`src/rtl/pc_fetch_unit_pkg.sv`:
```
// pc_fetch_unit_pkg
// This package holds the types and constants that the PC fetch unit uses.
//   fetch_state_e : the fetch FSM state encoding. S_TRAP exists only when
//                   PC_MISALIGN_TRAP_EN is defined.
//   INSTR_WIDTH   : the width of an instruction word.
//   PC_INCR       : the sequential PC step, in bytes.
// Configuration macro: PC_MISALIGN_TRAP_EN
package pc_fetch_unit_pkg;

   localparam int INSTR_WIDTH = 32;
   localparam int PC_INCR     = 4;

`ifdef PC_MISALIGN_TRAP_EN
   typedef enum logic [2:0] {
      S_IDLE  = 3'd0,
      S_FETCH = 3'd1,
      S_WAIT  = 3'd2,
      S_HOLD  = 3'd3,
      S_TRAP  = 3'd4
   } fetch_state_e;
`else
   typedef enum logic [2:0] {
      S_IDLE  = 3'd0,
      S_FETCH = 3'd1,
      S_WAIT  = 3'd2,
      S_HOLD  = 3'd3
   } fetch_state_e;
`endif

endpackage

```
`src/rtl/pc_fetch_unit.sv`:
```
// pc_fetch_unit
// This is the instruction fetch unit. It keeps at most one instruction in flight.
// It issues one request per instruction, waits for the data, and holds the
// instruction toward decode until decode consumes it. A branch redirect takes
// priority over the sequential PC at any point in a transaction.
//
// Ports
//   clk, reset         : the clock, and a synchronous active-high reset
//   PC_src_in          : redirect request; branch_target_in is the new PC
//   branch_target_in   : the redirect target
//   imem_req_out       : request valid toward instruction memory
//   imem_addr_out      : request address (the current pc)
//   imem_ready_in      : memory accepts the request this cycle
//   imem_valid_in      : read data returns this cycle
//   imem_rdata_in      : the returned instruction word
//   instr_valid_out    : instr_out and instr_pc_out are valid toward decode
//   instr_out          : the fetched instruction
//   instr_pc_out       : the address of instr_out
//   decode_ready_in    : decode consumes the held instruction
//   misalign_trap_out  : a misaligned redirect target was seen (macro only)
//
// Configuration macro: PC_MISALIGN_TRAP_EN
//   When the macro is defined, a redirect to a target that is not word-aligned
//   enters TRAP. The unit stays in TRAP until reset.
//   When the macro is undefined, the unit clears the two low bits of the target.
//
// state   | meaning
// --------+-------------------------------------------------------------
// S_IDLE  | just out of reset; always goes to S_FETCH on the next cycle
// S_FETCH | request at pc is presented, waiting for imem_ready_in
// S_WAIT  | request accepted, waiting for imem_valid_in
// S_HOLD  | instruction presented to decode, waiting for decode_ready_in
// S_TRAP  | misaligned redirect; all activity stops until reset (macro)
module pc_fetch_unit
   import pc_fetch_unit_pkg::*;
#(
   parameter int                  PC_WIDTH = 64,
   parameter logic [PC_WIDTH-1:0] RESET_PC = '0
) (
   input  logic                   clk,
   input  logic                   reset,
   input  logic                   PC_src_in,
   input  logic [PC_WIDTH-1:0]    branch_target_in,
   output logic                   imem_req_out,
   output logic [PC_WIDTH-1:0]    imem_addr_out,
   input  logic                   imem_ready_in,
   input  logic                   imem_valid_in,
   input  logic [INSTR_WIDTH-1:0] imem_rdata_in,
   output logic                   instr_valid_out,
   output logic [INSTR_WIDTH-1:0] instr_out,
   output logic [PC_WIDTH-1:0]    instr_pc_out,
`ifdef PC_MISALIGN_TRAP_EN
   output logic                   misalign_trap_out,
`endif
   input  logic                   decode_ready_in
);

   localparam logic [PC_WIDTH-1:0] C_PC_INCR = PC_WIDTH'(PC_INCR);

   fetch_state_e            r_state;
   fetch_state_e            w_state_next;
   logic [PC_WIDTH-1:0]     r_pc;
   logic [PC_WIDTH-1:0]     r_fetch_pc;
   logic                    r_kill;
   logic [INSTR_WIDTH-1:0]  r_instr;
   logic [PC_WIDTH-1:0]     r_instr_pc;
   logic [PC_WIDTH-1:0]     w_target;

`ifdef PC_MISALIGN_TRAP_EN
   logic w_trap_go;

   // The pc loads the raw target, because the trap reports the real address.
   assign w_target  = branch_target_in;
   assign w_trap_go = PC_src_in && (branch_target_in[1:0] != 2'b00);
`else
   logic w_unused_tgt_lsbs;

   assign w_target          = {branch_target_in[PC_WIDTH-1:2], 2'b00};
   assign w_unused_tgt_lsbs = ^branch_target_in[1:0];
`endif

   // State register
   always_ff @(posedge clk) begin
      if (reset) begin
         r_state <= S_IDLE;
      end else begin
         r_state <= w_state_next;
      end
   end

   // Next-state logic
   always_comb begin
      w_state_next = r_state;
      case (r_state)
         S_IDLE: begin
            w_state_next = S_FETCH;
         end
         S_FETCH: begin
            if (imem_ready_in) begin
               w_state_next = S_WAIT;
            end
         end
         S_WAIT: begin
            // A redirect seen together with the data kills that data at once.
            if (imem_valid_in) begin
               w_state_next = (r_kill || PC_src_in) ? S_FETCH : S_HOLD;
            end
         end
         S_HOLD: begin
            if (PC_src_in || decode_ready_in) begin
               w_state_next = S_FETCH;
            end
         end
`ifdef PC_MISALIGN_TRAP_EN
         S_TRAP: begin
            w_state_next = S_TRAP;
         end
`endif
         default: begin
            w_state_next = S_IDLE;
         end
      endcase
`ifdef PC_MISALIGN_TRAP_EN
      if (w_trap_go && (r_state == S_FETCH || r_state == S_WAIT || r_state == S_HOLD)) begin
         w_state_next = S_TRAP;
      end
`endif
   end

   // Output logic
   always_comb begin
      imem_req_out    = 1'b0;
      instr_valid_out = 1'b0;
`ifdef PC_MISALIGN_TRAP_EN
      misalign_trap_out = 1'b0;
`endif
      case (r_state)
         S_FETCH: imem_req_out    = 1'b1;
         S_HOLD:  instr_valid_out = 1'b1;
`ifdef PC_MISALIGN_TRAP_EN
         S_TRAP:  misalign_trap_out = 1'b1;
`endif
         default: ;
      endcase
   end

   assign imem_addr_out = r_pc;
   assign instr_out     = r_instr;
   assign instr_pc_out  = r_instr_pc;

   // Datapath: pc, the in-flight address, the kill flag and the held instruction
   always_ff @(posedge clk) begin
      if (reset) begin
         r_pc       <= RESET_PC;
         r_fetch_pc <= '0;
         r_kill     <= 1'b0;
         r_instr    <= '0;
         r_instr_pc <= '0;
      end else begin
         case (r_state)
            S_FETCH: begin
               if (PC_src_in) begin
                  r_pc <= w_target;
               end else if (imem_ready_in) begin
                  r_pc <= r_pc + C_PC_INCR;
               end
               if (imem_ready_in) begin
                  r_fetch_pc <= r_pc;
                  // The accepted request already targets the wrong path.
                  r_kill     <= PC_src_in;
               end
            end
            S_WAIT: begin
               if (PC_src_in) begin
                  r_pc <= w_target;
               end
               if (imem_valid_in) begin
                  if (!r_kill && !PC_src_in) begin
                     r_instr    <= imem_rdata_in;
                     r_instr_pc <= r_fetch_pc;
                  end
                  r_kill <= 1'b0;
               end else if (PC_src_in) begin
                  r_kill <= 1'b1;
               end
            end
            S_HOLD: begin
               if (PC_src_in) begin
                  r_pc <= w_target;
               end
            end
            default: ;
         endcase
      end
   end

endmodule

```
`config.mk`:
```
export PLATFORM = ihp-sg13g2
export DESIGN_NAME = pc_fetch_unit
export DESIGN_NICKNAME = d
export VERILOG_FILES = /design/src/rtl/pc_fetch_unit_pkg.sv /design/src/rtl/pc_fetch_unit.sv
export SDC_FILE = /design/constraint.sdc
export NUM_CORES = 1
export LEC_CHECK = 0
export BUFFER_PORTS_ARGS = -buffer_cell sg13g2_buf_2
export CAP_MARGIN = 0
export CORE_ASPECT_RATIO = 1.4
export CORE_MARGIN = 20
export CORE_UTILIZATION = 56
export CTS_BUF_LIST = sg13g2_buf_4
export DETAILED_ROUTE_END_ITERATION = 6
export GPL_ROUTABILITY_DRIVEN = 0
export PLACE_DENSITY = 0.83
export SYNTH_ARGS = -nofsm -noshare
export SYNTH_HDL_FRONTEND = slang
export SYNTH_SLANG_ARGS = --single-unit
```
`constraint.sdc`:
```
create_clock -name clk -period 1.95 [get_ports clk]
set_input_delay 0.195 -clock clk [delete_from_list [all_inputs] [get_ports clk]]
set_output_delay 0.195 -clock clk [all_outputs]
set_load 0.01 [all_outputs]
```
## Word-level counts from Yosys, hierarchy flattened

Index checks and enable logic that the tools add are counted.

| word-level totals | value |
|---|---|
| logic and storage cells | 45 |
| flip-flop bits (word level) | 228 |
| output and inout bits | 162 |
| input port bits | 102 |

| operators by class | value |
|---|---|
| add/subtract/negate cells | 1 |
| reduce and logical (&&, ||, !) cells | 14 |
| mux-type cells | 15 |
| eq/ne operators | 9 |

Operators by type and width:

| operator | number |
|---|---|
| $mux W64 | 3 |
| $pmux W64 S2 | 1 |
| $add A64 B3 Y64 const B | 1 |
| $pmux W3 S4 | 1 |
| $reduce_and A3 Y1 | 4 |
| $mux W3 | 3 |
| $eq A3 B2 Y1 const B | 2 |
| $ne A2 B2 Y1 const B | 3 |
| $ne A3 B3 Y1 const B | 2 |
| $mux W1 | 5 |
| $reduce_bool A2 Y1 | 2 |
| $eq A3 B1 Y1 const B | 1 |
| $logic_not A3 Y1 | 1 |
| $logic_not A1 Y1 | 2 |
| $logic_or A1 B1 Y1 | 2 |
| $mux W2 | 1 |
| $ne A2 B1 Y1 const B | 1 |
| $pmux W1 S2 | 1 |
| $reduce_and A2 Y1 | 1 |
| $reduce_or A2 Y1 | 1 |
| $logic_and A1 B1 Y1 | 1 |

## Logic depth before layout (Yosys ltp)

Gate-level depths: netlist of run 1.

| logic depth | value |
|---|---|
| depth after elaboration | 4 |
| gate-level depth with buffers | 10 |
| gate-level depth less buffers | 6 |

## Worst setup path after synthesis of run 1

OpenSTA, ideal clock, no wires.

| path | value |
|---|---|
| path kind | reg2reg |
| from | reg r_pc[31] (netlist: imem_addr_out[31]) |
| to | reg r_pc[63] (netlist: imem_addr_out[63]) |
| arrival | 1.403 ns |
| clock period less this slack | 1.531 ns |
| path buffers | 1 |
| library setup time | 0.128 ns |
| required time | 1.822 ns |
| cell stages (with the launch flop) | 8 |
| slack | 0.419 ns |
| cells stage by stage | dfrbpq_1 -> buf_8 -> nand4_1 -> nor4_2 -> nand4_1 -> nor4_1 -> mux2_1 -> o21ai_1 |

| on the way | value |
|---|---|
| cells in the longest elaborated chain, start to end | 4 |

Ends and longest elaborated chain:

| element | RTL line | RTL |
|---|---|---|
| from (decl) | pc_fetch_unit.sv:62 | `logic [PC_WIDTH-1:0] r_pc;` |
| from (signal assigned) | pc_fetch_unit.sv:163 | `r_pc <= w_target;` |
| from (signal assigned) | pc_fetch_unit.sv:165 | `r_pc <= r_pc + C_PC_INCR;` |
| from (signal assigned) | pc_fetch_unit.sv:175 | `r_pc <= w_target;` |
| $add A64 B3 Y64 | pc_fetch_unit.sv:165 |  |
| $mux W64 | pc_fetch_unit.sv:164 | `end else if (imem_ready_in) begin` |
| $mux W64 | pc_fetch_unit.sv:162 | `if (PC_src_in) begin` |
| $pmux W64 S2 | pc_fetch_unit.sv:160 | `case (r_state)` |

No other way between the ends. The select of a mux whose other input is x is not followed.
A chain may end at the register's enable or synchronous reset.

## Final worst setup path of run 1

| path | value |
|---|---|
| from | reg r_pc[14] (netlist: imem_addr_out[14]) |
| to | reg r_pc[40] (netlist: imem_addr_out[40]) |

The elaborated chain is that of the path after synthesis.

==> results of run 1 <==
[routing by layer]
| layer | vias to the layer above | wire (um) |
|---|---|---|
| Metal4 | 2 | 3099 |
| Metal1 | 5738 | - |
| Metal5 | - | 23 |
| Metal3 | 481 | 22540 |
| Metal2 | 5228 | 26560 |
[power by group through the flow]
stage | logic (mW) | clock network [mW] | registers, mW
4_1_cts | 0.832 | 2.10 | 6.43
3_3_place_gp | 0.774 | 0 | 6.51
2_1_floorplan | 0.464 | 0 | 6.48
6_report | 0.862 | 2.11 | 6.44
3_5_place_dp | 0.790 | 0 | 6.52
5_1_grt | 0.948 | 2.30 | 6.44
[cell families (layout without fill, tap and decap cells)]
group,after synthesis,after routing,synth area share
AO/OA/AOI/OAI,337,337,0.1594
buffers and inverters,160,564,0.05815
flip-flops,221,221,0.5290
multiplexers,5,5,0.004432
other,2,225,0.0007092
AND/OR/NAND/NOR,610,610,0.2483
[metrics by stage]
step	worst slack, ns	cell area, um^2
after floorplan	0.4188	22090
after global placement	0.2258	24640
after detailed placement	0.1520	24640
after CTS	0.1249	26020
after global routing	0.06541	26130
final	0.1985	26130
[what timing repair did]
item,in CTS,in global routing
setup buffers,0,1
endpoints found under the setup margin,0,1
endpoints found under the hold margin,32,6
hold buffers,32,6
[cell type report]
cell class | count | area share
timing repair buffer | 474 | 0.1637
multi-input combinational | 952 | 0.3229
inverter | 18 | 0.003750
clock inverter | 23 | 0.005487
tie | 225 | 0.06250
clock buffer | 49 | 0.02722
sequential | 221 | 0.4144
[worst max-delay path by stage]
| stage | end | startpoint | slack [ns] | cells after the start |
|---|---|---|---|---|
| floorplan | imem_addr_out[63] | imem_addr_out[31] | 0.42 | 7 |
| global placement | imem_addr_out[40] | imem_addr_out[10] | 0.23 | 8 |
| detailed placement | imem_addr_out[40] | imem_addr_out[10] | 0.15 | 8 |
| CTS | imem_addr_out[40] | imem_addr_out[10] | 0.12 | 8 |
| global route | imem_addr_out[40] | imem_addr_out[14] | 0.07 | 8 |
| finish | imem_addr_out[40] | imem_addr_out[14] | 0.20 | 8 |
[worst register-to-register path: cells and delay by family, from the launching register on]
kind | cells | stage delay [ns]
and+or+nand+nor | 5 | 0.95
AOI/OAI and AO/OA | 1 | 0.06
buffers and inverters | 2 | 0.34
DFF | 1 | 0.26
[cells in the final DEF (no fill, tap or decap), types with 5 or more instances in the layout]
cell type / instances
nand2_1: 350
buf_2: 263
dfrbpq_1: 221
tiehi: 221
a21oi_1: 213
buf_1: 171
o21ai_1: 68
buf_4: 51
nor2_1: 50
nand3_1: 38
dlygate4sd3_1: 38
inv_1: 35
nor3_1: 34
nand4_1: 27
and2_1: 25
a221oi_1: 20
a21o_1: 18
a22oi_1: 18
and3_1: 16
nand2b_1: 14
nor4_1: 13
and4_1: 11
nor2b_1: 10
nand3b_1: 8
and3_2: 5
mux2_1: 5
[registers in the layout (all words and copies together) (netlist names)]
name / flops
instr_out: 32
instr_pc_out: 62
r_fetch_pc: 62
r_kill: 1
r_state: 2
imem_addr_out: 62
==> metrics.csv, run 1 <==
metric,value,unit
status,completed,
R2R Setup Slk,0.20,ns
TritonCTS Sinks,221,
Pleak,741.3,nW
min-delay src,branch_target_in[60],
max_slew headroom,0.8229,
min-delay worst type,in -> reg,
number of global-route vias before repair,11170,
Crit Reg-Reg Startpoint,imem_addr_out[14],
Synth area leaders,"dfrbpq_1, nand2_1, a21oi_1",
Tcrit/Tclk final,0.8982,
R2R Path End,imem_addr_out[40],
Cell Pwr Density,360.1,mW/mm^2
post-CTS sizing,0,
post-synthesis sequential area ratio,0.5290,
max-fanout violation count,0,
I/O Buffers,257,
IO Pins,264,
Detailed Route Iter0 Violations,725,
Synth warnings,1,
GR Util Metal2,0.3213,
register area,0.01083,mm^2
R2R depth,8,
largest net degree at the start of global routing,9,
GR Util Metal4,0.007735,
placed instance count,1851,
Global Route Usage Sum,0.1265,
Setup CP Type,reg -> reg,
Synth area leader,dfrbpq_1,
Final setup viols,0,
Startpoint Class,flip-flop,
Top Family by Delay on Critical Path,simple AND/OR/NAND/NOR gates,
Row Count,59,
GR Layer Usage Metal3,0.1907,
VDD IR-drop max,5691,uV
CP arrival,2.00,ns
fmax,571.0,MHz
max-capacitance violation count,0,
"Slew Viols, Final",0,
clock network fraction of total power,0.224,
synthesized flop and latch total,221,
Syn Inst Count,1335,
Clock Tree Root,buf_4,
total CTS buffers,46,
Fillers,1696,
Slew @ Worst Pin,0.4441,ns
required time of the critical path,2.20,ns
Worst-Skew Late Latency,0.38,ns
Post-DRT Antenna Nets,0,
starting density of the core,0.5691,
n_diodes,0,
fin util,0.7263,
P&R area growth vs syn,27.64,%
drt first pass iters,4,
Final Hold Fails,0,
"Cell Chain, Critical Path","nand3_1, nor3_1, buf_1, buf_1, nand4_1, or2_1, or3_1, a21oi_1",
Sw Pwr,1.787,mW
Final TNS setup,0,ns
footprint of the multi-input gates,0.008437,mm^2
first-pass GRT wire length,78390,um
CTS tree,built,
fraction of layout cells with a size suffix above 1,0.1677,
Flop pwr share,0.684,
Internal,7.619,mW
biggest cell delay along the critical path,0.26,ns
chip width,201.6,um
via count,11450,
Synth Flop Type,dfrbpq_1,
Hold EP,imem_addr_out[60],
most common cell in the synthesized netlist,nand2_1,
most used routing layer,Metal2,
crit path max fanout,8,
syn_area_per_cell,15.33,um^2
DR WL/cell,26.62,um
Hold Crit Depth,3,
Slowest cell on crit path,dfrbpq_1,
Die ar.,0.05366,mm^2
switching share of power,0.1900,
initial antenna violation count,0,
Core Box Area,0.03597,mm^2
Final Critical Period,1.751,ns
Post-DP HPWL,39930,um
H-tree lvl count,3,
combinational power share,0.092,
post-synth top area share,0.5290,
Clock transition at path regs,0.05,ns
Yosys cell types,31,
final WL,52220,um
final instance count without filler cells,1962,
Tot Pwr,9.407,mW
worst path bufs/invs,2,
Worst Clk Skew,0.01599,ns
"Remaining Overflow, GRT",0,
n_taps,0,
Max Buffers Root-to-Sink,3,
mapped cell area,0.02047,mm^2
Setup crit end kind,flip-flop,
DRC,0,
Final Net Count,2040,
RSZ-0062 raised after global routing,no,
via/cell ratio,5.835,
CP most frequent cell,buf_1,
synth cell count leaders,"nand2_1, dfrbpq_1, a21oi_1, buf_1, o21ai_1",
die height,266.2,um
hold_ws,0.02491,ns
(Power assumes the default switching activity.)
==> run 2: changes to the inputs <==
--- a/config.mk
+++ b/config.mk
@@ -13,7 +13,7 @@
 export CTS_BUF_LIST = sg13g2_buf_4
 export DETAILED_ROUTE_END_ITERATION = 6
 export GPL_ROUTABILITY_DRIVEN = 0
-export PLACE_DENSITY = 0.83
+export PLACE_DENSITY = 0.94
 export SYNTH_ARGS = -nofsm -noshare
 export SYNTH_HDL_FRONTEND = slang
 export SYNTH_SLANG_ARGS = --single-unit
==> metrics.csv, run 2 (same netlist as run 1, synthesis figures left out) <==
metric,value,unit,change
Max Buffers Root-to-Sink,3,,unchanged
largest net degree at the start of global routing,9,,unchanged
max-capacitance violation count,0,,unchanged
Die ar.,0.05366,mm^2,unchanged
Slew @ Worst Pin,0.3743,ns,was 0.4441 ns
CP arrival,2.11,ns,was 2.00 ns
"commonest non-fill, non-tap cell in the layout",nand2_1,,unchanged
Post-DP HPWL,41390,um,was 39930 um
chip width,201.6,um,unchanged
CP Launch Point,imem_addr_out[10],,was imem_addr_out[14]
fraction of layout cells with a size suffix above 1,0.1703,,was 0.1677
R2R depth,8,,unchanged
max layer used,Metal5,,unchanged
"commonest non-fill, non-tap cells in the layout","nand2_1, buf_2, dfrbpq_1, tiehi, a21oi_1",,unchanged
DRC,0,,unchanged
starting density of the core,0.5691,,unchanged
max-fanout violation count,0,,unchanged
Cell Pwr Density,359.1,mW/mm^2,was 360.1 mW/mm^2
Metal4 Wirelength,4397,um,was 3099 um
max_slew headroom,0.8507,,was 0.8229
Setup crit end kind,flip-flop,,unchanged
DR WL/cell,27.40,um,was 26.62 um
R2R Path End,imem_addr_out[57],,was imem_addr_out[40]
min-delay src,branch_target_in[45],,was branch_target_in[60]
Row Count,59,,unchanged
Detailed Route Iter0 Violations,1108,,was 725
R2R Setup Slk,0.12,ns,was 0.20 ns
Hold EP,imem_addr_out[45],,was imem_addr_out[60]
min-delay worst type,in -> reg,,unchanged
Final Hold Fails,0,,unchanged
via/cell ratio,6.004,,was 5.835
VDD IR-drop max,12940,uV,was 5691 uV
hold_ws,0.01819,ns,was 0.02491 ns
P&R area growth vs syn,27.73,%,was 27.64%
Core Box Area,0.03597,mm^2,unchanged
Setup CP Type,reg -> reg,,unchanged
TritonCTS Sinks,221,,unchanged
fmax,547.0,MHz,was 571.0 MHz
Final setup viols,0,,unchanged
Fillers,1638,,was 1696
final WL,53560,um,was 52220 um
H-tree lvl count,3,,unchanged
Setup WS pre-CTS,0.09681,ns,was 0.1520 ns
I/O Buffers,257,,unchanged
Startpoint Class,flip-flop,,unchanged
Hold Crit Depth,3,,unchanged
Worst Clk Skew,0.02649,ns,was 0.01599 ns
worst setup margin,0.1217,ns,was 0.1985 ns
Worst-Skew Late Latency,0.40,ns,was 0.38 ns
Final TNS setup,0,ns,unchanged
drt first pass iters,5,,was 4
Crit Reg-Reg Startpoint,imem_addr_out[10],,was imem_addr_out[14]
number of global-route vias before repair,11240,,was 11170
crit path max fanout,7,,was 8
Metal3 WL,22750,um,was 22540 um
Post-DRT Antenna Nets,0,,unchanged
Final Critical Period,1.828,ns,was 1.751 ns
"Remaining Overflow, GRT",0,,unchanged
Clock transition at path regs,0.05,ns,about the same
n_diodes,0,,unchanged
required time of the critical path,2.23,ns,was 2.20 ns
n_taps,0,,unchanged
via count,11740,,was 11450
Pleak,757.0,nW,was 741.3 nW
RSZ-0062 raised after global routing,no,,unchanged
Metal2 Routed Length,26390,um,was 26560 um
Tcrit/Tclk final,0.9376,,was 0.8982
"Slew Viols, Final",0,,unchanged
IO Pins,264,,unchanged
initial antenna violation count,0,,unchanged
total CTS buffers,44,,was 46
Clock Tree Root,buf_4,,unchanged
Tot Pwr,9.389,mW,was 9.407 mW
first-pass GRT wire length,79500,um,was 78390 um
status,completed,,unchanged
Final Net Count,2035,,was 2040
die height,266.2,um,unchanged
CTS tree,built,,unchanged
Global Route Usage Sum,0.1280,,was 0.1265
post-CTS setup buffers,0,,unchanged
run 2: cell count changes in the layout (fill, tap and decap cells not counted), sizes merged:
cell / change
inv: -4
dlygate4sd3: +4
buf: -7
run 2: what timing repair did:
item / 4_1_cts / 5_1_grt
hold endpoints to repair: 30 / 12
hold buffers: 30 / 12
resized for setup: 0 / 1
setup endpoints to repair: 0 / 10
run 2: worst max-delay path by stage:
stage / cells past startpoint / to
final: 8 / imem_addr_out[57]
after global routing: 8 / imem_addr_out[46]
after CTS: 8 / imem_addr_out[57]
after detailed placement: 8 / imem_addr_out[46]
after global placement: 8 / imem_addr_out[46]
after floorplan: 7 / imem_addr_out[63]
run 2: worst max-delay path, cell delays in order, from the launching register on:
cell,delay [ns]
dfrbpq_1,0.25
nand4_1,0.34
nor3_2,0.24
buf_2,0.17
nand4_1,0.11
buf_1,0.18
nor3_1,0.16
mux2_1,0.21
nor2_1,0.06
run 2: metal layers:
metal / vias to the layer above / global-route usage
Metal1: 5720 / -
Metal2: 5356 / 0.3348
Metal3: 659 / 0.1873
Metal4: 2 / 0.005266
Metal5: - / 0
run 2: final cells by class:
class                   count  area, um^2  share of cell area
clock inverters            19       114.3            0.004372
multi-input cells         952        8444              0.3230
clock buffers              49       711.2             0.02721
flip-flops and latches    221       10830              0.4141
repair buffers            471        4316              0.1651
tie cells                 225        1633             0.06246
inverters                  18       97.98            0.003748
run 2: power breakdown:
| group | total, mW | internal [mW] | switching [mW] |
|---|---|---|---|
| sequential | 6.44 | 6.31 | 0.136 |
| combinational | 0.874 | 0.347 | 0.527 |
| clock | 2.07 | 0.958 | 1.11 |
run 2: through the flow:
| step | util | std cells | instance area, um^2 |
|---|---|---|---|
| after floorplan | - | 1558 | 22090 |
| after CTS | 0.7212 | 1943 | 25940 |
| final | 0.7268 | 1955 | 26140 |
| after global routing | 0.7268 | 1955 | 26140 |
| after global placement | 0.6846 | 1845 | 24630 |
| after detailed placement | 0.6846 | 1845 | 24630 |
==> run 3: changes to the inputs <==
--- a/config.mk
+++ b/config.mk
@@ -9,11 +9,11 @@
 export CAP_MARGIN = 0
 export CORE_ASPECT_RATIO = 1.4
 export CORE_MARGIN = 20
-export CORE_UTILIZATION = 56
+export CORE_UTILIZATION = 61
 export CTS_BUF_LIST = sg13g2_buf_4
 export DETAILED_ROUTE_END_ITERATION = 6
 export GPL_ROUTABILITY_DRIVEN = 0
-export PLACE_DENSITY = 0.94
+export PLACE_DENSITY = 0.95
 export SYNTH_ARGS = -nofsm -noshare
 export SYNTH_HDL_FRONTEND = slang
 export SYNTH_SLANG_ARGS = --single-unit
==> constraint.sdc (replaced) <==
create_clock -name clk -period 2.4 [get_ports clk]
set_input_delay 0.24 -clock clk [delete_from_list [all_inputs] [get_ports clk]]
set_output_delay 0.24 -clock clk [all_outputs]
set_load 0.01 [all_outputs]
==> metrics.csv, run 3 (same netlist as run 1, synthesis figures left out) <==
metric,value,unit,change
status,completed,,unchanged
Fillers,1446,,was 1638
clock network fraction of total power,0.220,,was 0.221
Setup CP Type,reg -> reg,,unchanged
CP arrival,2.23,ns,was 2.11 ns
largest net degree at the start of global routing,9,,unchanged
Row Count,56,,was 59
Final Critical Period,1.983,ns,was 1.828 ns
final instance count without filler cells,1889,,was 1955
Metal2 Routed Length,25120,um,was 26390 um
Pleak,590.6,nW,was 757.0 nW
VDD IR-drop max,4395,uV,was 12940 uV
final WL,50310,um,was 53560 um
worst setup margin,0.4171,ns,was 0.1217 ns
Crit Reg-Reg Startpoint,imem_addr_out[3],,was imem_addr_out[10]
number of global-route vias before repair,10900,,was 11240
fraction of layout cells with a size suffix above 1,0.1726,,was 0.1703
"Cell Chain, Critical Path","nand4_1, nor4_2, nand3_1, nor3_1, mux2_1, a21o_1",,"was nand4_1, nor3_2, buf_2, nand4_1, buf_1, nor3_1, mux2_1, nor2_1"
R2R Path End,imem_addr_out[62],,was imem_addr_out[57]
switching share of power,0.1861,,was 0.1892
Setup crit end kind,flip-flop,,unchanged
Clock transition at path regs,0.05,ns,about the same
CTS tree,built,,unchanged
Metal3 WL,21040,um,was 22750 um
n_taps,0,,unchanged
n_diodes,0,,unchanged
"commonest non-fill, non-tap cells in the layout","nand2_1, buf_2, dfrbpq_1, tiehi, a21oi_1",,unchanged
DRC,0,,unchanged
DR WL/cell,26.63,um,was 27.40 um
Final Hold Fails,0,,unchanged
via/cell ratio,5.994,,was 6.004
via count,11320,,was 11740
Die ar.,0.05002,mm^2,was 0.05366 mm^2
Clock Tree Root,buf_4,,unchanged
initial antenna violation count,0,,unchanged
R2R depth,6,,was 8
Final TNS setup,0,ns,unchanged
first-pass GRT wire length,76630,um,was 79500 um
min-delay src,imem_rdata_in[30],,was branch_target_in[45]
CTS Hold Buffers Added,0,,was 30
IO Pins,264,,unchanged
"commonest non-fill, non-tap cell in the layout",nand2_1,,unchanged
required time of the critical path,2.65,ns,was 2.23 ns
crit path max fanout,8,,was 7
Internal,6.136,mW,was 7.612 mW
RSZ-0062 raised after global routing,no,,unchanged
chip width,194.8,um,was 201.6 um
Final Net Count,1972,,was 2035
max-fanout violation count,0,,unchanged
max-capacitance violation count,0,,unchanged
Max Buffers Root-to-Sink,3,,unchanged
placed instance count,1824,,was 1845
Core Box Area,0.03272,mm^2,was 0.03597 mm^2
design area,0.02525,mm^2,was 0.02614 mm^2
post-CTS setup buffers,0,,unchanged
combinational power share,0.085,,was 0.093
Slew @ Worst Pin,0.4688,ns,was 0.3743 ns
H-tree lvl count,3,,unchanged
fmax,504.3,MHz,was 547.0 MHz
TritonCTS Sinks,221,,unchanged
post-CTS sizing,0,,unchanged
Flop pwr share,0.695,,was 0.686
Hold EP,instr_out[30],,was imem_addr_out[45]
Metal4 Wirelength,4053,um,was 4397 um
die height,256.7,um,was 266.2 um
Sw Pwr,1.404,mW,was 1.777 mW
Final setup viols,0,,unchanged
Worst Clk Skew,0.01607,ns,was 0.02649 ns
I/O Buffers,257,,unchanged
Post-DP HPWL,40960,um,was 41390 um
total CTS buffers,44,,unchanged
Slowest cell on crit path,nand4_1,,unchanged
max_slew headroom,0.8130,,was 0.8507
Setup WS pre-CTS,0.4968,ns,was 0.09681 ns
R2R Setup Slk,0.42,ns,was 0.12 ns
Startpoint Class,flip-flop,,unchanged
starting density of the core,0.6256,,was 0.5691
P&R area growth vs syn,23.34,%,was 27.73%
Detailed Route Iter0 Violations,906,,was 1108
biggest cell delay along the critical path,0.41,ns,was 0.34 ns
Worst-Skew Late Latency,0.37,ns,was 0.40 ns
"Slew Viols, Final",0,,unchanged
"Remaining Overflow, GRT",0,,unchanged
drt first pass iters,5,,unchanged
Post-DRT Antenna Nets,0,,unchanged
Global Route Usage Sum,0.1307,,was 0.1280
Tcrit/Tclk final,0.8262,,was 0.9376
Cell Pwr Density,298.7,mW/mm^2,was 359.1 mW/mm^2
Placed Area,0.02444,mm^2,was 0.02463 mm^2
min-delay worst type,in -> reg,,unchanged
Hold Crit Depth,3,,unchanged
## run 3: cell count changes in the layout (fill, tap and decap cells not counted), sizes merged
cell,delta
dlygate4sd3,-42
buf,-21
inv,-3
## run 3: worst max-delay path: cells and delay by family (launching register included)
family	cells	cell delay [ns]
flip-flops	1	0.28
multiplexers	1	0.20
AND/OR/NAND/NOR	4	1.27
AO/OA/AOI/OAI	1	0.12
## run 3: layer usage
layer	share of wire	global-route usage
Metal2	0.50	0.3452
Metal3	0.42	0.1884
Metal5	0.0019	0
Metal4	0.081	0.009962
## run 3: worst max path at each step
stage | start | endpoint | cells past startpoint
after floorplan | imem_addr_out[31] | imem_addr_out[63] | 7
after global placement | imem_addr_out[40] | imem_addr_out[63] | 6
after detailed placement | imem_addr_out[31] | imem_addr_out[46] | 7
after CTS | imem_addr_out[31] | imem_addr_out[46] | 7
after global routing | imem_addr_out[30] | imem_addr_out[46] | 7
final | imem_addr_out[3] | imem_addr_out[62] | 6
## run 3: stage by stage
step           hold slack, ns    util  power (mW)
4_1_cts               0.02820  0.7716       7.509
6_report              0.05005  0.7716       7.540
3_5_place_dp           0.2833  0.7471       5.931
5_1_grt              0.002751  0.7716       7.747
3_3_place_gp           0.2770  0.7471       5.900
2_1_floorplan          0.2733       -       5.644
## run 3: final cells by class
cell class,instances,area [um^2],area share
clock inverter,16,92.53,0.003665
sequential,221,10830,0.4288
timing repair buffer,408,3447,0.1366
clock buffer,49,711.2,0.02817
multi-input combinational,952,8437,0.3342
inverter,18,97.98,0.003881
tie,225,1633,0.06468
## run 3: power groups by stage
stage                     logic, mW  clock network [mW]  registers [mW]
after floorplan               0.377                   0            5.27
after global placement        0.602                   0            5.30
after detailed placement      0.627                   0            5.30
after CTS                     0.629                1.65            5.24
after global routing          0.708                1.79            5.24
final                         0.644                1.66            5.24
